[config.mk]
export PLATFORM = asap7
export DESIGN_NAME = xor_fold_stream_flat
export DESIGN_NICKNAME = d
export VERILOG_FILES = /design/src/rtl/xor_fold_pkg.sv /design/src/rtl/xor_fold_stream_if.sv /design/src/rtl/xor_fold_seg.sv /design/src/rtl/xor_fold_stream.sv /design/src/flat_wrapper.sv
export SDC_FILE = /design/constraint.sdc
export NUM_CORES = 1
export LEC_CHECK = 0
export BUFFER_PORTS_ARGS = -buffer_cell BUFx2_ASAP7_75t_R
export CAP_MARGIN = 20
export CORE_UTILIZATION = 51
export CORNER = TC
export DETAILED_ROUTE_END_ITERATION = 10
export GPL_ROUTABILITY_DRIVEN = 0
export GPL_TIMING_DRIVEN = 0
export PLACE_DENSITY = 0.82
export SYNTH_ARGS = -nofsm -noshare
export SYNTH_HDL_FRONTEND = slang
export SYNTH_SLANG_ARGS = --single-unit
[constraint.sdc]
# times in ps, capacitances in fF
create_clock -name clk -period 420 [get_ports clk]
set_clock_uncertainty 15 [all_clocks]
set_input_delay 105 -clock clk [delete_from_list [all_inputs] [get_ports clk]]
set_output_delay 105 -clock clk [all_outputs]
set_load 10 [all_outputs]
[src/rtl/xor_fold_pkg.sv]
// Shared types and helpers for the XOR-fold stream compressor.
package xor_fold_pkg;

  typedef enum logic {
    IDLE = 1'b0,
    ACC  = 1'b1
  } state_t;

  // Number of OUT_W-wide segments in one IN_W-wide channel word.
  function automatic int unsigned nseg(input int unsigned in_w, input int unsigned out_w);
    return in_w / out_w;
  endfunction

  // True when IN_W splits evenly into OUT_W-wide segments.
  function automatic bit width_ok(input int unsigned in_w, input int unsigned out_w);
    return (out_w != 0) && ((in_w % out_w) == 0);
  endfunction

endpackage

[src/rtl/xor_fold_stream_if.sv]
// Valid/ready input and output streams of the XOR-fold compressor.
interface xor_fold_stream_if #(
  parameter int unsigned NCH   = 2,
  parameter int unsigned IN_W  = 16,
  parameter int unsigned OUT_W = 8,
  parameter int unsigned CNT_W = 8
);
  logic                   in_valid;
  logic                   in_ready;
  logic [NCH*IN_W-1:0]    in_data;
  logic                   in_last;
  logic                   out_valid;
  logic                   out_ready;
  logic [NCH*OUT_W-1:0]   out_data;
  logic [CNT_W-1:0]       out_cnt;

  modport master (
    output in_valid, in_data, in_last, out_ready,
    input  in_ready, out_valid, out_data, out_cnt
  );

  modport slave (
    input  in_valid, in_data, in_last, out_ready,
    output in_ready, out_valid, out_data, out_cnt
  );
endinterface

[src/rtl/xor_fold_seg.sv]
// Combinational fold of one IN_W-bit word down to OUT_W bits by XOR of its segments.
module xor_fold_seg
  import xor_fold_pkg::*;
#(
  parameter int unsigned IN_W  = 16,
  parameter int unsigned OUT_W = 8
) (
  input  logic [IN_W-1:0]  din,
  output logic [OUT_W-1:0] dout
);
  localparam int unsigned NSEG = nseg(IN_W, OUT_W);

  // XOR together every OUT_W-wide slice of the input word.
  always_comb begin
    dout = '0;
    for (int unsigned k = 0; k < NSEG; k++) begin
      dout = dout ^ din[k*OUT_W +: OUT_W];
    end
  end
endmodule

[src/rtl/xor_fold_stream.sv]
// Registered valid/ready XOR-fold compressor with optional multi-beat accumulation.
module xor_fold_stream
  import xor_fold_pkg::*;
#(
  parameter int unsigned NCH   = 2,
  parameter int unsigned IN_W  = 16,
  parameter int unsigned OUT_W = 8,
  parameter int unsigned CNT_W = 8
) (
  input  logic               clk,
  input  logic               rst_n,
  input  logic               cfg_acc_en,
  input  logic [CNT_W-1:0]   cfg_acc_len,
  xor_fold_stream_if.slave   bus,
  output logic               busy
);
  if (!width_ok(IN_W, OUT_W)) begin : g_bad_width
    $error("xor_fold_stream: IN_W must be a non-zero multiple of OUT_W");
  end

  state_t                 state;
  logic [NCH*OUT_W-1:0]   acc;
  logic [CNT_W-1:0]       cnt;
  logic                   lat_en;
  logic [CNT_W-1:0]       lat_len;
  logic                   out_valid_q;
  logic [NCH*OUT_W-1:0]   out_data_q;
  logic [CNT_W-1:0]       out_cnt_q;

  logic [NCH*OUT_W-1:0]   fold_w;
  logic                   accept;
  logic                   cur_en;
  logic [CNT_W-1:0]       cur_len;
  logic [CNT_W-1:0]       cfg_len_eff;
  logic [CNT_W:0]         cnt_inc;
  logic                   closing;

  for (genvar c = 0; c < NCH; c++) begin : g_ch
    xor_fold_seg #(.IN_W(IN_W), .OUT_W(OUT_W)) u_seg (
      .din  (bus.in_data[c*IN_W +: IN_W]),
      .dout (fold_w[c*OUT_W +: OUT_W])
    );
  end

  // Handshake and frame-closing decision; in IDLE the live config applies to the
  // first beat so a single-beat frame closes without waiting for the latch.
  always_comb begin
    bus.in_ready = !out_valid_q || bus.out_ready;
    accept       = bus.in_valid && bus.in_ready;
    cfg_len_eff  = (cfg_acc_len == '0) ? CNT_W'(1) : cfg_acc_len;
    cur_en       = (state == IDLE) ? cfg_acc_en  : lat_en;
    cur_len      = (state == IDLE) ? cfg_len_eff : lat_len;
    cnt_inc      = {1'b0, cnt} + (CNT_W+1)'(1);
    closing      = !cur_en || (cnt_inc == {1'b0, cur_len}) || bus.in_last;
  end

  // FSM, accumulator, beat counter, config latch and output register.
  always_ff @(posedge clk or negedge rst_n) begin
    if (!rst_n) begin
      state       <= IDLE;
      acc         <= '0;
      cnt         <= '0;
      lat_en      <= 1'b0;
      lat_len     <= '0;
      out_valid_q <= 1'b0;
      out_data_q  <= '0;
      out_cnt_q   <= '0;
    end else begin
      if (out_valid_q && bus.out_ready) begin
        out_valid_q <= 1'b0;
      end
      if (accept) begin
        if (state == IDLE) begin
          lat_en  <= cfg_acc_en;
          lat_len <= cfg_len_eff;
        end
        if (closing) begin
          out_data_q  <= acc ^ fold_w;
          out_cnt_q   <= cnt_inc[CNT_W-1:0];
          out_valid_q <= 1'b1;
          acc         <= '0;
          cnt         <= '0;
          state       <= IDLE;
        end else begin
          acc   <= acc ^ fold_w;
          cnt   <= cnt_inc[CNT_W-1:0];
          state <= ACC;
        end
      end
    end
  end

  always_comb begin
    bus.out_valid = out_valid_q;
    bus.out_data  = out_data_q;
    bus.out_cnt   = out_cnt_q;
    busy          = (state == ACC);
  end
endmodule
[src/flat_wrapper.sv]
// flat-port wrapper written by rule: the top's interface ports become plain ports
module xor_fold_stream_flat import xor_fold_pkg::*;
#(
  parameter int unsigned NCH   = 2,
  parameter int unsigned IN_W  = 16,
  parameter int unsigned OUT_W = 8,
  parameter int unsigned CNT_W = 8
)
  (clk, rst_n, cfg_acc_en, cfg_acc_len, busy, bus_in_valid, bus_in_data, bus_in_last, bus_out_ready, bus_in_ready, bus_out_valid, bus_out_data, bus_out_cnt);
  xor_fold_stream_if #(.NCH(NCH), .IN_W(IN_W), .OUT_W(OUT_W), .CNT_W(CNT_W)) bus_i ();
  input  logic clk;
  input  logic rst_n;
  input  logic cfg_acc_en;
  input  logic [CNT_W-1:0] cfg_acc_len;
  output logic busy;
  input wire logic [$bits(bus_i.in_valid)-1:0] bus_in_valid;
  input wire logic [$bits(bus_i.in_data)-1:0] bus_in_data;
  input wire logic [$bits(bus_i.in_last)-1:0] bus_in_last;
  input wire logic [$bits(bus_i.out_ready)-1:0] bus_out_ready;
  output wire logic [$bits(bus_i.in_ready)-1:0] bus_in_ready;
  output wire logic [$bits(bus_i.out_valid)-1:0] bus_out_valid;
  output wire logic [$bits(bus_i.out_data)-1:0] bus_out_data;
  output wire logic [$bits(bus_i.out_cnt)-1:0] bus_out_cnt;
  assign bus_i.in_valid = bus_in_valid;
  assign bus_i.in_data = bus_in_data;
  assign bus_i.in_last = bus_in_last;
  assign bus_i.out_ready = bus_out_ready;
  assign bus_in_ready = bus_i.in_ready;
  assign bus_out_valid = bus_i.out_valid;
  assign bus_out_data = bus_i.out_data;
  assign bus_out_cnt = bus_i.out_cnt;
  xor_fold_stream #(.NCH(NCH), .IN_W(IN_W), .OUT_W(OUT_W), .CNT_W(CNT_W)) u_core (.clk(clk), .rst_n(rst_n), .cfg_acc_en(cfg_acc_en), .cfg_acc_len(cfg_acc_len), .bus(bus_i), .busy(busy));
endmodule
======== Yosys cells after proc, flatten, opt, wreduce, memory -nomap -nowiden ========
Cells that the tools add are included.
word-level totals
  flip-flop bits (word level) ............. 59
cells by class
  add/sub/neg operators ................... 1
  reduce and logical (&&, ||, !) cells .... 9
  equal/unequal tests ..................... 1
  muxes and demuxes ....................... 9
  bitwise logic cells ..................... 3
operators with widths
  cell                                          count
  2-to-1 mux 8 bit                              3
  2-to-1 mux 16 bit                             1
  bitwise XOR 16 bit                            1
  bitwise XOR 8 bit                             2
  adder 8 x 1 -> 9 bit (second input constant)  1
  == test 9 x 8 -> 1 bit                        1
  zero test 8 bit                               1
  2-to-1 mux 1 bit                              5
  logical OR 1 bit                              3
  logical AND 1 bit                             2
  zero test 1 bit                               2
  AND reduction 2 bit                           1

======== Longest topological paths before layout ========
Gate-level depths: netlist (run 1).
  word-level depth ........................ 8
  gate-level depth with buffers ........... 11
  gate-level depth less buffers ........... 7

======== By module ========
A second synthesis (run 1) with hierarchy kept.
second synthesis, totals
  cell total of the unflattened synthesis .. 367
  area total of the unflattened synthesis .. 53.815 µm²
by module, submodules not included
  module           area an instance (µm²)  cells each  instances  seq. area each (µm²)
  xor_fold_stream  51.015                  351         1          22.366
  xor_fold_seg     1.400                   8           2          0.000

======== Worst setup path before layout (run 1) ========
OpenSTA, ideal clock, no wires.
  path type ............................... reg-to-reg
  start point ............................. register u_core.cnt[1]
  end point ............................... register u_core.out_cnt_q[1], in the netlist u_core.bus.out_cnt[1]
  clock period less this slack ............ 437.8 ps
  cell stages (with the launch flop) ...... 11
  arrival time ............................ 394.3 ps
  path slack .............................. -17.8 ps
  path buffers ............................ 3
  required time ........................... 376.5 ps
  path through ............................ DFFASRHQNx1 OR5x1 OR3x2 XNOR2x1 XOR2x2 OR5x1 BUFx3 AO21x1 BUFx6f BUFx6f AOI22x1
on the way
  word-level cells in the longest chain between the ends .. 5
ends and longest elaborated chain
  item                            RTL line               text
  from (decl)                     xor_fold_stream.sv:23  logic [CNT_W-1:0] cnt;
  from (signal assigned)          xor_fold_stream.sv:86  cnt <= cnt_inc[CNT_W-1:0];
  adder 8 x 1 -> 9 bit (*)        xor_fold_stream.sv:53  cnt_inc = {1'b0, cnt} + (CNT_W+1)'(1);
  == test 9 x 8 -> 1 bit          xor_fold_stream.sv:54  closing = !cur_en || (cnt_inc == {1'b0, cur_len}) || bus.in_last;
  logical OR 1 bit (2 in series)  xor_fold_stream.sv:54
  AND reduction 2 bit (no line)   --
  to (signal assigned)            xor_fold_stream.sv:79  out_cnt_q <= cnt_inc[CNT_W-1:0];
  to (decl)                       xor_fold_stream.sv:28  logic [CNT_W-1:0] out_cnt_q;
Every way passes the cells marked *; elsewhere a longest branch is shown, timed or not.
A chain may end at the register's enable or synchronous reset.

======== Worst setup path after layout (run 1) ========
  start point ............................. register u_core.cnt[0]
  end point ............................... register u_core.out_data_q[15], in the netlist u_core.bus.out_data[15]
on the way
  word-level cells in the longest chain between the ends .. 5
ends and longest elaborated chain
  item                            RTL line               text
  adder 8 x 1 -> 9 bit            xor_fold_stream.sv:53
  == test 9 x 8 -> 1 bit          xor_fold_stream.sv:54
  logical OR 1 bit (2 in series)  xor_fold_stream.sv:54
  AND reduction 2 bit (no line)   --
  to (signal assigned)            xor_fold_stream.sv:78  out_data_q <= acc ^ fold_w;
  to (decl)                       xor_fold_stream.sv:27  logic [NCH*OUT_W-1:0] out_data_q;
Every way passes these cells.

==> impl_metrics.prom, run 1 <==
# TYPE chip_impl_metric gauge
chip_impl_metric{name="post-route-drc-count",unit=""} 0
chip_impl_metric{name="place_hpwl",unit="um"} 709
chip_impl_metric{name="final-instance-count-excl-fill",unit=""} 553
chip_impl_metric{name="floorplan.die.width",unit="um"} 12.0
chip_impl_metric{name="syn_inst",unit=""} 326
chip_impl_metric{name="cts-htree-levels",unit=""} 3
chip_impl_metric{name="ctsLongestPathBuffers",unit=""} 2
chip_impl_metric{name="timing.final.crit_period",unit="ps"} 420
chip_impl_info{name="failed_checks",value="setup timing"} 1
chip_impl_metric{name="critical_path_arrival",unit="ps"} 447
chip_impl_metric{name="hold_slack",unit="ps"} 40.3
chip_impl_info{name="tritoncts",value="done"} 1
chip_impl_metric{name="groute.usage.overall",unit=""} 0.0864
chip_impl_metric{name="die_h",unit="um"} 12.0
chip_impl_metric{name="route.m3.wl",unit="um"} 471
chip_impl_metric{name="finalMaxSlewViolations",unit=""} 0
chip_impl_metric{name="ys_warn_count",unit=""} 1
chip_impl_info{name="setup_repair_after_global_routing_missed_its_margin",value="true"} 1
chip_impl_metric{name="grt_pass1_vias",unit=""} 3433
chip_impl_metric{name="worstMarginPinSlew",unit="ps"} 260
chip_impl_metric{name="setup-violations-final",unit=""} 3
chip_impl_metric{name="rows",unit=""} 36
chip_impl_info{name="hold_path.class",value="register to register"} 1
chip_impl_metric{name="syn-cell-area",unit="sq um"} 50.6
chip_impl_metric{name="fp.coreArea",unit="sq um"} 96.1
chip_impl_metric{name="cts_buffers",unit=""} 9
chip_impl_metric{name="areaGrowthSynthToFinish",unit="%"} 25.0
chip_impl_metric{name="fin_util",unit=""} 0.658
chip_impl_metric{name="num_clock_sinks",unit=""} 59
chip_impl_metric{name="cell_area_power_density",unit="mW/mm^2"} 11000
chip_impl_metric{name="postCtsHoldBufs",unit=""} 0
chip_impl_metric{name="final_layout_size_suffix_gt1_frac",unit=""} 0.453
chip_impl_info{name="status",value="finished, violations left"} 1
chip_impl_metric{name="detailroute.via_count",unit=""} 3539
chip_impl_metric{name="dpl.cell_count",unit=""} 528
chip_impl_info{name="cts_root_buffer",value="BUFx2_ASAP7_75t_R"} 1
chip_impl_metric{name="grt_pass1_wl",unit="mm"} 1.58
chip_impl_metric{name="routedLengthm2",unit="um"} 334
chip_impl_metric{name="wl_per_cell",unit="um"} 1.73
chip_impl_metric{name="path_clk_slew",unit="ps"} 29
chip_impl_metric{name="max_cap_viol_count",unit=""} 0
chip_impl_metric{name="first_iter_violations",unit=""} 66
chip_impl_info{name="critical_path.startpoint_type",value="register"} 1
chip_impl_metric{name="finalHoldViolCount",unit=""} 0
chip_impl_metric{name="final_critical_path_setup_slack",unit="ps"} -0.244
chip_impl_metric{name="clock_latency",unit="ps"} 61
chip_impl_metric{name="max_freq",unit="GHz"} 2.38
chip_impl_metric{name="finalCritPeriodShare",unit=""} 1.00
chip_impl_metric{name="grt_max_degree",unit=""} 60
chip_impl_metric{name="grt_ovf",unit=""} 0
chip_impl_metric{name="yosysUniqueCellTypes",unit=""} 33
chip_impl_metric{name="mean_syn_cell_area",unit="sq um"} 0.155
chip_impl_metric{name="nets",unit=""} 524
chip_impl_metric{name="initial_util",unit=""} 0.527
chip_impl_metric{name="postSynthRegisterBits",unit=""} 59
chip_impl_metric{name="ios",unit=""} 73
chip_impl_metric{name="num_antenna_cells",unit=""} 0
chip_impl_metric{name="die_outline_area",unit="sq um"} 143
chip_impl_metric{name="route.final.wire_length",unit="um"} 956
chip_impl_metric{name="routed-wl-m4",unit="um"} 108
chip_impl_metric{name="ant_nets",unit=""} 0
chip_impl_metric{name="timing.critical_path.required",unit="ps"} 447
chip_impl_metric{name="timing.critical_path.fanout_max",unit=""} 7
chip_impl_info{name="dr.max_layer_used",value="M5"} 1
chip_impl_metric{name="routed_via_count_divided_by_cell_count",unit=""} 6.40
chip_impl_metric{name="leakage",unit="nW"} 44.7
chip_impl_metric{name="relSlewSlack",unit=""} 0.187
chip_impl_metric{name="synth-seq-area-share",unit=""} 0.442
chip_impl_metric{name="port_buffers",unit=""} 72
chip_impl_metric{name="first_pass_iters",unit=""} 4
chip_impl_info{name="timing.critical_path.to_type",value="register"} 1
chip_impl_metric{name="peakVddDrop",unit="mV"} 4.36
chip_impl_info{name="kind_of_critical_path",value="register to register"} 1
==> sequential cells by signal, indices dropped and copies added (netlist names) <==
register and flops:
u_core.bus.out_valid 1, u_core.bus.out_data 16, u_core.busy 1, u_core.cnt 8, u_core.bus.out_cnt 8, u_core.lat_len 8, u_core.lat_en 1, u_core.acc 16
==> layout make-up <==
type | instances | area (sq um)
Multi-Input combinational cell | 206 | 24.5
Timing Repair Buffer | 84 | 6.42
Fill cell | 518 | 32.8
Clock buffer | 13 | 1.39
Tap cell | 72 | 2.10
Clock inverter | 1 | 0.0729
Tie cell | 59 | 2.58
Sequential cell | 59 | 22.4
Buffer | 20 | 2.11
Inverter | 39 | 1.72
==> where the power goes <==
| part | switching, mW | total [mW] | internal [mW] | leakage, nW |
|---|---|---|---|---|
| combinational | 0.205 | 0.347 | 0.142 | 33.2 |
| clock | 0.0570 | 0.113 | 0.0559 | 1.71 |
| sequential | 0.0359 | 0.236 | 0.200 | 9.77 |
| total | 0.297 | 0.695 | 0.398 | 44.7 |
==> cells by family after synthesis <==
kind of cell           after synthesis  synth area share
buffers and inverters               60            0.0732
XOR/XNOR                            43             0.137
AND/OR/NAND/NOR                     85             0.154
other                                1          0.000864
flip-flops                          59             0.442
AO/OA/AOI/OAI                       78             0.193
==> path summary, 6_finish.rpt <==
| path | cells after the start | to | slack (ps) | from |
|---|---|---|---|---|
| setup / recovery | 11 | u_core.bus.out_data[15] | -0.2 | u_core.cnt[0] |
| hold reg to reg | 1 | u_core.bus.out_data[10] | 40 | u_core.bus.out_data[10] |
| setup reg to reg | 11 | u_core.bus.out_data[15] | -0.2 | u_core.cnt[0] |
| min in group asynchronous | 1 | u_core.acc[6] | 79 | rst_n |
| hold / removal | 1 | u_core.bus.out_data[10] | 40 | u_core.bus.out_data[10] |
| max in group asynchronous | 1 | u_core.lat_len[3] | 258 | rst_n |
==> synthesized netlist by cell type (all sizes together) <==
master / n / share of area
NOR2: 15 / 0.026
BUF: 21 / 0.039
OAI21: 2 / 0.0046
TIEHI: 1 / 0.00086
OR5: 2 / 0.0046
OA21: 10 / 0.020
AND3: 9 / 0.016
AO21: 17 / 0.029
OR4: 3 / 0.0061
INV: 39 / 0.034
NOR3: 1 / 0.0032
AND4: 1 / 0.0020
OA211: 4 / 0.0092
OR2: 19 / 0.033
AND5: 1 / 0.0023
AOI22: 17 / 0.049
OR3: 3 / 0.0055
XNOR2: 37 / 0.12
AO211: 1 / 0.0046
NAND2: 10 / 0.018
NAND3: 1 / 0.0032
AND2: 20 / 0.035
XOR2: 6 / 0.019
AO22: 8 / 0.021
OAI22: 19 / 0.055
DFFASRHQN: 59 / 0.44
==> worst max-delay path, cell delays in order, from the launching register on <==
cell	delay, ps
DFFASRHQNx1_ASAP7_75t_R	64
BUFx6f_ASAP7_75t_R	23
OR5x1_ASAP7_75t_R	47
OR3x2_ASAP7_75t_R	45
AO21x1_ASAP7_75t_R	25
AO211x2_ASAP7_75t_R	24
OR5x1_ASAP7_75t_R	46
BUFx3_ASAP7_75t_R	24
AO21x1_ASAP7_75t_R	25
BUFx6f_ASAP7_75t_R	23
BUFx12f_ASAP7_75t_R	21
AOI22x1_ASAP7_75t_R	15
==> placed cells by master, fill, tap and decap left out, types with 2 or more instances in the layout <==
cell type,Yosys,final
BUFx2_ASAP7_75t_R,13,92
DFFASRHQNx1_ASAP7_75t_R,59,59
TIEHIx1_ASAP7_75t_R,1,59
INVx1_ASAP7_75t_R,39,38
XNOR2x2_ASAP7_75t_R,35,35
AND2x2_ASAP7_75t_R,20,20
OR2x2_ASAP7_75t_R,19,19
OAI22x1_ASAP7_75t_R,19,19
AO21x1_ASAP7_75t_R,17,17
AOI22x1_ASAP7_75t_R,17,17
NOR2x1_ASAP7_75t_R,15,15
BUFx3_ASAP7_75t_R,4,14
OA21x2_ASAP7_75t_R,10,10
NAND2x1_ASAP7_75t_R,9,9
AND3x1_ASAP7_75t_R,9,9
XOR2x2_ASAP7_75t_R,6,6
AO22x1_ASAP7_75t_R,6,6
BUFx6f_ASAP7_75t_R,3,5
OA211x2_ASAP7_75t_R,4,4
OR4x1_ASAP7_75t_R,3,3
BUFx8_ASAP7_75t_R,0,3
OR3x1_ASAP7_75t_R,2,2
OR5x1_ASAP7_75t_R,2,2
OAI21x1_ASAP7_75t_R,2,2
XNOR2x1_ASAP7_75t_R,2,2
BUFx12f_ASAP7_75t_R,1,2
AO22x2_ASAP7_75t_R,2,2
==> metal layers <==
layer  vias up  global-route usage
M1        1318                   -
M7           -                   0
M2        1930               0.191
M6           0                   0
M3         248               0.175
M4          43              0.0273
M5           0              0.0313
==> what timing repair did <==
| item | in CTS | in global routing |
|---|---|---|
| setup endpoints to repair | 45 | 32 |
| resized for setup | 1 | 6 |
| endpoints found under the hold margin | 0 | 0 |
| pin swaps | 2 | 0 |
| setup buffers | 9 | 1 |
| cloned | 0 | 2 |
==> metrics by stage <==
| stage | setup WS, ps | TNS (ps) | power (mW) | instance area [sq um] |
|---|---|---|---|---|
| finish | -0.244 | -0.512 | 0.695 | 63.2 |
| global route | -11.7 | -199 | 0.719 | 63.2 |
| CTS | 2.20 | 0 | 0.694 | 62.8 |
| detailed placement | -36.7 | -1039 | 0.581 | 60.6 |
| global placement | -35.3 | -951 | 0.575 | 60.6 |
| floorplan | -11.7 | -205 | 0.520 | 53.3 |
Power figures use the tool's default switching activity.
==> inputs of run 2 (changes only) <==
CTS_BUF_LIST = BUFx16f_ASAP7_75t_R   (was unset)
==> run 2 against run 1 <==
Compared with the run above: final cell count shrank 0.18%; total power grew 16%; the run still ends with setup timing unresolved; routed wire length grew 1.2%; worst hold slack gained 1.2 ps; critical endpoint is now u_core.bus.out_data[0]; utilization grew 1.7 points.
==> impl_metrics.prom, run 2 (same netlist as run 1, synthesis figures left out) <==
# TYPE chip_impl_metric gauge
chip_impl_info{name="status",value="finished, violations left"} 1
chip_impl_info{name="failed_checks",value="setup timing"} 1
chip_impl_metric{name="placed_cell_area",unit="sq um"} 60.6
chip_impl_metric{name="ctsLongestPathBuffers",unit=""} 2
chip_impl_info{name="layout.cells.most_common",value="BUFx2_ASAP7_75t_R"} 1
chip_impl_info{name="timing.critical_path.to_type",value="register"} 1
chip_impl_metric{name="timing.final.crit_period",unit="ps"} 424
chip_impl_metric{name="relSlewSlack",unit=""} 0.178
chip_impl_metric{name="final_layout_size_suffix_gt1_frac",unit=""} 0.452
chip_impl_metric{name="num_clock_sinks",unit=""} 59
chip_impl_info{name="timing.rr.start",value="u_core.cnt[0]"} 1
chip_impl_info{name="cts_root_buffer",value="BUFx16f_ASAP7_75t_R"} 1
chip_impl_metric{name="cell_area_power_density",unit="mW/mm^2"} 12500
chip_impl_info{name="tritoncts",value="done"} 1
chip_impl_info{name="layout_common_cells",value="BUFx2_ASAP7_75t_R (83), DFFASRHQNx1_ASAP7_75t_R (59), TIEHIx1_ASAP7_75t_R (59)"} 1
chip_impl_info{name="gr-max-usage-layer",value="M2"} 1
chip_impl_metric{name="max_freq",unit="GHz"} 2.36
chip_impl_metric{name="fp.coreArea",unit="sq um"} 96.1
chip_impl_metric{name="wl_per_cell",unit="um"} 1.75
chip_impl_metric{name="die_h",unit="um"} 12.0
chip_impl_metric{name="postCtsHoldBufs",unit=""} 0
chip_impl_metric{name="grt_pass1_vias",unit=""} 3478
chip_impl_metric{name="critical_path_arrival",unit="ps"} 432
chip_impl_metric{name="rows",unit=""} 36
chip_impl_metric{name="worst-r2r-setup-slack",unit="ps"} -4
chip_impl_metric{name="detailroute.via_count",unit=""} 3520
chip_impl_metric{name="path_clk_slew",unit="ps"} 10
chip_impl_metric{name="grt_max_degree",unit=""} 60
chip_impl_metric{name="cts-htree-levels",unit=""} 3
chip_impl_metric{name="groute.usage.overall",unit=""} 0.0889
chip_impl_metric{name="post-route-drc-count",unit=""} 0
chip_impl_metric{name="num_antenna_cells",unit=""} 0
chip_impl_metric{name="timing.reg2reg.worst_path_depth",unit=""} 11
chip_impl_metric{name="leakage",unit="nW"} 47.6
chip_impl_metric{name="initial_util",unit=""} 0.527
chip_impl_metric{name="routed_via_count_divided_by_cell_count",unit=""} 6.38
chip_impl_metric{name="groute.layer.m2.usage",unit=""} 0.193
chip_impl_metric{name="die_outline_area",unit="sq um"} 143
chip_impl_info{name="kind_of_critical_path",value="register to register"} 1
chip_impl_metric{name="finalMaxSlewViolations",unit=""} 0
chip_impl_metric{name="ant_nets",unit=""} 0
chip_impl_metric{name="first_iter_violations",unit=""} 76
chip_impl_metric{name="nets",unit=""} 523
chip_impl_metric{name="clock_latency",unit="ps"} 46
chip_impl_metric{name="n_fill_cell",unit=""} 493
chip_impl_metric{name="max_cap_viol_count",unit=""} 0
chip_impl_metric{name="grtUsagem4",unit=""} 0.0316
chip_impl_metric{name="finalHoldViolCount",unit=""} 0
chip_impl_metric{name="cts_buffers",unit=""} 9
chip_impl_metric{name="worstMarginPinSlew",unit="ps"} 263
chip_impl_info{name="terminus_of_the_critical_flop_to_flop_path",value="u_core.bus.out_data[0]"} 1
chip_impl_metric{name="floorplan.die.width",unit="um"} 12.0
chip_impl_metric{name="grt_util_m3",unit=""} 0.182
chip_impl_metric{name="route.final.wire_length",unit="um"} 967
chip_impl_info{name="hold_path.class",value="register to register"} 1
chip_impl_metric{name="port_buffers",unit=""} 72
chip_impl_metric{name="preCtsSetupSlack",unit="ps"} -36.7
chip_impl_metric{name="grt_pass1_wl",unit="mm"} 1.61
chip_impl_metric{name="areaGrowthSynthToFinish",unit="%"} 28.2
chip_impl_metric{name="grt_ovf",unit=""} 0
chip_impl_info{name="setup_repair_after_global_routing_missed_its_margin",value="true"} 1
chip_impl_metric{name="finalCritPeriodShare",unit=""} 1.01
chip_impl_info{name="worstHoldStart",value="u_core.bus.out_data[10]"} 1
chip_impl_metric{name="place_hpwl",unit="um"} 709
chip_impl_info{name="critical_path.startpoint_type",value="register"} 1
chip_impl_metric{name="final_cell_area",unit="sq um"} 64.9
chip_impl_metric{name="final_critical_path_setup_slack",unit="ps"} -3.66
chip_impl_info{name="startpoint",value="u_core.cnt[0]"} 1
chip_impl_metric{name="ios",unit=""} 73
chip_impl_metric{name="holdPathStages",unit=""} 1
chip_impl_metric{name="peakVddDrop",unit="mV"} 4.33
chip_impl_metric{name="first_pass_iters",unit=""} 4
chip_impl_info{name="hold_path_end",value="u_core.bus.out_data[10]"} 1
chip_impl_metric{name="timing.critical_path.fanout_max",unit=""} 10
chip_impl_metric{name="setup-violations-final",unit=""} 10
chip_impl_metric{name="timing.critical_path.required",unit="ps"} 428
[run 2: cell types whose count changed in the layout (fill, tap and decap cells not counted), sizes merged]
cell | before | now
INV | 40 | 44
BUF | 117 | 112
[run 2: worst max-delay path by stage]
stage                                   end  cells after the start
global placement    u_core.bus.out_data[15]                     11
global route         u_core.bus.out_data[3]                     11
finish               u_core.bus.out_data[0]                     11
detailed placement  u_core.bus.out_data[13]                     11
CTS                 u_core.bus.out_data[13]                     11
floorplan             u_core.bus.out_cnt[1]                     11
[run 2: routing by layer]
| layer | part of all wire | wire length (um) | up-vias |
|---|---|---|---|
| M1 | - | - | 1315 |
| M3 | 0.50 | 482 | 231 |
| M4 | 0.12 | 112 | 44 |
| M5 | 0.041 | 40 | 0 |
| M6 | 0 | 0 | 0 |
| M7 | 0 | 0 | - |
| M2 | 0.34 | 331 | 1930 |
[run 2: repair_timing]
item | 4_1_cts | 5_1_grt
setup endpoints to repair | 45 | 33
setup buffers | 9 | 1
gates resized for setup | 0 | 6
gates cloned | 0 | 1
hold endpoints to repair | 0 | 0
pin swaps | 2 | 2
[run 2: power breakdown]
part	switching (mW)	leakage, nW	internal (mW)
Clock	0.0754	4.89	0.149
Sequential	0.0361	9.77	0.202
Combinational	0.205	33.0	0.142
Total	0.316	47.6	0.493
[run 2: worst max-delay path, stage by stage (launching register included)]
cell and delay (ps):
DFFASRHQNx1_ASAP7_75t_R 58, BUFx6f_ASAP7_75t_R 23, OR5x1_ASAP7_75t_R 48, OR3x2_ASAP7_75t_R 45, AO21x1_ASAP7_75t_R 26, AO211x2_ASAP7_75t_R 24, OR5x1_ASAP7_75t_R 47, BUFx3_ASAP7_75t_R 24
AO21x1_ASAP7_75t_R 25, BUFx6f_ASAP7_75t_R 22, BUFx12f_ASAP7_75t_R 21, AOI22x1_ASAP7_75t_R 15
[run 2: area by class of cell]
type,count,area [sq um],area share
Buffer,20,2.14,0.0330
Clock buffer,9,2.89,0.0445
Clock inverter,5,0.306,0.00472
Inverter,39,1.72,0.0265
Multi-Input combinational cell,206,24.5,0.378
Sequential cell,59,22.4,0.345
Tap cell,72,2.10,0.0324
Tie cell,59,2.58,0.0398
Timing Repair Buffer,83,6.27,0.0967
[run 2: per-stage QoR]
| step | utilization | instances | setup TNS, ps | hold slack (ps) | total power [mW] |
|---|---|---|---|---|---|
| final | 0.675 | 552 | -17.4 | 41.5 | 0.809 |
| after global routing | 0.675 | 552 | -189 | 43.9 | 0.834 |
| after CTS | 0.672 | 550 | 0 | 41.9 | 0.810 |
| after detailed placement | 0.631 | 528 | -1039 | 42.0 | 0.581 |
| after global placement | 0.631 | 528 | -951 | 41.8 | 0.575 |
| after floorplan | - | 384 | -205 | 40.0 | 0.520 |
==> inputs of run 3 (changes only) <==
BUFFER_PORTS_ARGS = -buffer_cell BUFx3_ASAP7_75t_R   (was -buffer_cell BUFx2_ASAP7_75t_R)
==> run 3 against run 2 <==
Compared with the run above: the run now ends clean; total power up 2.0%; clock power up 4%; sequential cell count unchanged; critical endpoint is now u_core.bus.out_data[12].
==> impl_metrics.prom, run 3 (same netlist as run 1, synthesis figures left out) <==
# TYPE chip_impl_metric gauge
chip_impl_metric{name="floorplan.die.width",unit="um"} 12.0
chip_impl_info{name="tritoncts",value="done"} 1
chip_impl_metric{name="num_antenna_cells",unit=""} 0
chip_impl_metric{name="ios",unit=""} 73
chip_impl_info{name="terminus_of_the_critical_flop_to_flop_path",value="u_core.bus.out_data[12]"} 1
chip_impl_metric{name="max_cap_viol_count",unit=""} 0
chip_impl_metric{name="first_pass_iters",unit=""} 4
chip_impl_metric{name="routed_via_count_divided_by_cell_count",unit=""} 6.24
chip_impl_metric{name="peakVddDrop",unit="mV"} 4.73
chip_impl_info{name="layout.cells.most_common",value="BUFx3_ASAP7_75t_R"} 1
chip_impl_info{name="critical_path.startpoint_type",value="register"} 1
chip_impl_metric{name="overall_power_of_the_completed_layout",unit="uW"} 826
chip_impl_info{name="cts_root_buffer",value="BUFx16f_ASAP7_75t_R"} 1
chip_impl_metric{name="cts-htree-levels",unit=""} 3
chip_impl_metric{name="initial_util",unit=""} 0.527
chip_impl_metric{name="multi_input_area",unit="sq um"} 24.5
chip_impl_metric{name="finalMaxSlewViolations",unit=""} 0
chip_impl_metric{name="groute.usage.overall",unit=""} 0.0889
chip_impl_metric{name="share_clk_of_total_power",unit=""} 0.282
chip_impl_metric{name="fp.coreArea",unit="sq um"} 96.1
chip_impl_metric{name="relSlewSlack",unit=""} 0.353
chip_impl_metric{name="preCtsSetupSlack",unit="ps"} -34.6
chip_impl_metric{name="n_fill_cell",unit=""} 469
chip_impl_metric{name="grt_ovf",unit=""} 0
chip_impl_metric{name="postCtsHoldBufs",unit=""} 0
chip_impl_metric{name="final_critical_path_setup_slack",unit="ps"} 5.07
chip_impl_metric{name="final_layout_size_suffix_gt1_frac",unit=""} 0.451
chip_impl_metric{name="die_h",unit="um"} 12.0
chip_impl_info{name="timing.rr.start",value="u_core.cnt[1]"} 1
chip_impl_metric{name="timing.critical_path.fanout_max",unit=""} 10
chip_impl_metric{name="detailroute.via_count",unit=""} 3462
chip_impl_metric{name="path_clk_slew",unit="ps"} 10
chip_impl_info{name="hold_path.class",value="register to register"} 1
chip_impl_metric{name="clock_latency",unit="ps"} 47
chip_impl_metric{name="place_hpwl",unit="um"} 708
chip_impl_metric{name="finalCritPeriodShare",unit=""} 0.988
chip_impl_metric{name="ctsLongestPathBuffers",unit=""} 2
chip_impl_metric{name="worst-r2r-setup-slack",unit="ps"} 5
chip_impl_info{name="layout_common_cells",value="BUFx3_ASAP7_75t_R (88), DFFASRHQNx1_ASAP7_75t_R (59), TIEHIx1_ASAP7_75t_R (59)"} 1
chip_impl_metric{name="cell_area_power_density",unit="mW/mm^2"} 12500
chip_impl_info{name="timing.critical_path.to_type",value="register"} 1
chip_impl_metric{name="route.final.wire_length",unit="um"} 968
chip_impl_metric{name="die_outline_area",unit="sq um"} 143
chip_impl_metric{name="finalHoldViolCount",unit=""} 0
chip_impl_metric{name="ant_nets",unit=""} 0
chip_impl_metric{name="combinational_cell_fraction_of_total_power",unit=""} 0.430
chip_impl_metric{name="rows",unit=""} 36
chip_impl_metric{name="num_clock_sinks",unit=""} 59
chip_impl_metric{name="post-route-drc-count",unit=""} 0
chip_impl_metric{name="internal_power",unit="uW"} 504
chip_impl_metric{name="areaGrowthSynthToFinish",unit="%"} 30.3
chip_impl_metric{name="nets",unit=""} 524
chip_impl_info{name="kind_of_critical_path",value="register to register"} 1
chip_impl_metric{name="worstMarginPinSlew",unit="ps"} 207
chip_impl_metric{name="setup-violations-final",unit=""} 0
chip_impl_info{name="status",value="completed"} 1
chip_impl_metric{name="power_switching",unit="uW"} 322
chip_impl_metric{name="final-seq-area",unit="sq um"} 22.4
chip_impl_metric{name="leakage",unit="nW"} 50.2
chip_impl_metric{name="timing.reg2reg.worst_path_depth",unit=""} 11
chip_impl_metric{name="tns",unit="ps"} 0
chip_impl_metric{name="grt_max_degree",unit=""} 60
chip_impl_info{name="worstSetupEndpoint",value="u_core.bus.out_data[12]"} 1
chip_impl_metric{name="cts_buffers",unit=""} 9
chip_impl_metric{name="max_freq",unit="GHz"} 2.41
chip_impl_info{name="setup_repair_after_global_routing_missed_its_margin",value="true"} 1
chip_impl_metric{name="timing.final.crit_period",unit="ps"} 415
chip_impl_metric{name="critical_path_arrival",unit="ps"} 423
chip_impl_metric{name="grt_pass1_wl",unit="mm"} 1.60
chip_impl_metric{name="grt_pass1_vias",unit=""} 3351
chip_impl_metric{name="first_iter_violations",unit=""} 103
chip_impl_metric{name="timing.critical_path.required",unit="ps"} 428
chip_impl_info{name="startpoint",value="u_core.cnt[1]"} 1
chip_impl_metric{name="sw_ratio",unit=""} 0.390
chip_impl_metric{name="wl_per_cell",unit="um"} 1.74
chip_impl_metric{name="seq_power_share",unit=""} 0.289
chip_impl_metric{name="port_buffers",unit=""} 72
## run 3: layout make-up
class                      count  area share
sequential                    59       0.339
clock inverter                 7     0.00685
timing repair buffer          84       0.111
clock buffer                   9      0.0438
tap                           72      0.0318
multi-input combinational    206       0.371
buffer                        20      0.0305
inverter                      39      0.0259
tie                           59      0.0391
## run 3: through the flow
step / hold slack, ps / cell area (sq um) / std cells / utilization
2_1_floorplan: 40.0 / 53.3 / 384 / -
3_3_place_gp: 41.8 / 61.7 / 528 / 0.642
3_5_place_dp: 42.2 / 61.7 / 528 / 0.642
4_1_cts: 42.1 / 65.9 / 554 / 0.686
5_1_grt: 44.2 / 65.9 / 555 / 0.687
6_report: 41.7 / 65.9 / 555 / 0.687
## run 3: metal layers
layer | wire length [um] | share of wire | vias up | global-route usage
M7 | 0 | 0 | - | 0
M6 | 0 | 0 | 0 | 0
M5 | 37 | 0.038 | 0 | 0.0247
M4 | 109 | 0.11 | 40 | 0.0368
M3 | 481 | 0.50 | 229 | 0.175
M2 | 341 | 0.35 | 1872 | 0.201
M1 | - | - | 1321 | -
## run 3: what timing repair did
item | in CTS | in global routing
pin swaps | 2 | 7
setup buffers | 10 | 2
resized for setup | 0 | 1
endpoints found under the setup margin | 45 | 32
## run 3: worst min path at each step
| stage | start | cells past startpoint | slack [ps] | endpoint |
|---|---|---|---|---|
| CTS | u_core.bus.out_data[1] | 1 | 42 | u_core.bus.out_data[1] |
| detailed placement | u_core.bus.out_data[1] | 1 | 42 | u_core.bus.out_data[1] |
| floorplan | u_core.bus.out_data[0] | 1 | 40 | u_core.bus.out_data[0] |
| finish | u_core.bus.out_data[10] | 1 | 42 | u_core.bus.out_data[10] |
| global placement | u_core.bus.out_data[3] | 1 | 42 | u_core.bus.out_data[3] |
| global route | u_core.bus.out_data[2] | 1 | 44 | u_core.bus.out_data[2] |
## run 3: power by group through the flow
stage	logic [mW]	registers [mW]	clock network, mW
after floorplan	0.283	0.237	0
after global placement	0.348	0.240	0
after detailed placement	0.351	0.242	0
after CTS	0.357	0.238	0.233
after global routing	0.369	0.242	0.240
final	0.355	0.238	0.233
## run 3: critical path, cell delays in order, from the launching register on
cell                     delay, ps
DFFASRHQNx1_ASAP7_75t_R         62
BUFx3_ASAP7_75t_R               30
OR3x1_ASAP7_75t_R               37
OR2x2_ASAP7_75t_R               27
XNOR2x2_ASAP7_75t_R             30
XNOR2x2_ASAP7_75t_R             35
OR5x1_ASAP7_75t_R               46
BUFx3_ASAP7_75t_R               24
AO21x1_ASAP7_75t_R              24
BUFx6f_ASAP7_75t_R              21
BUFx12f_ASAP7_75t_R             20
AOI22x1_ASAP7_75t_R             16
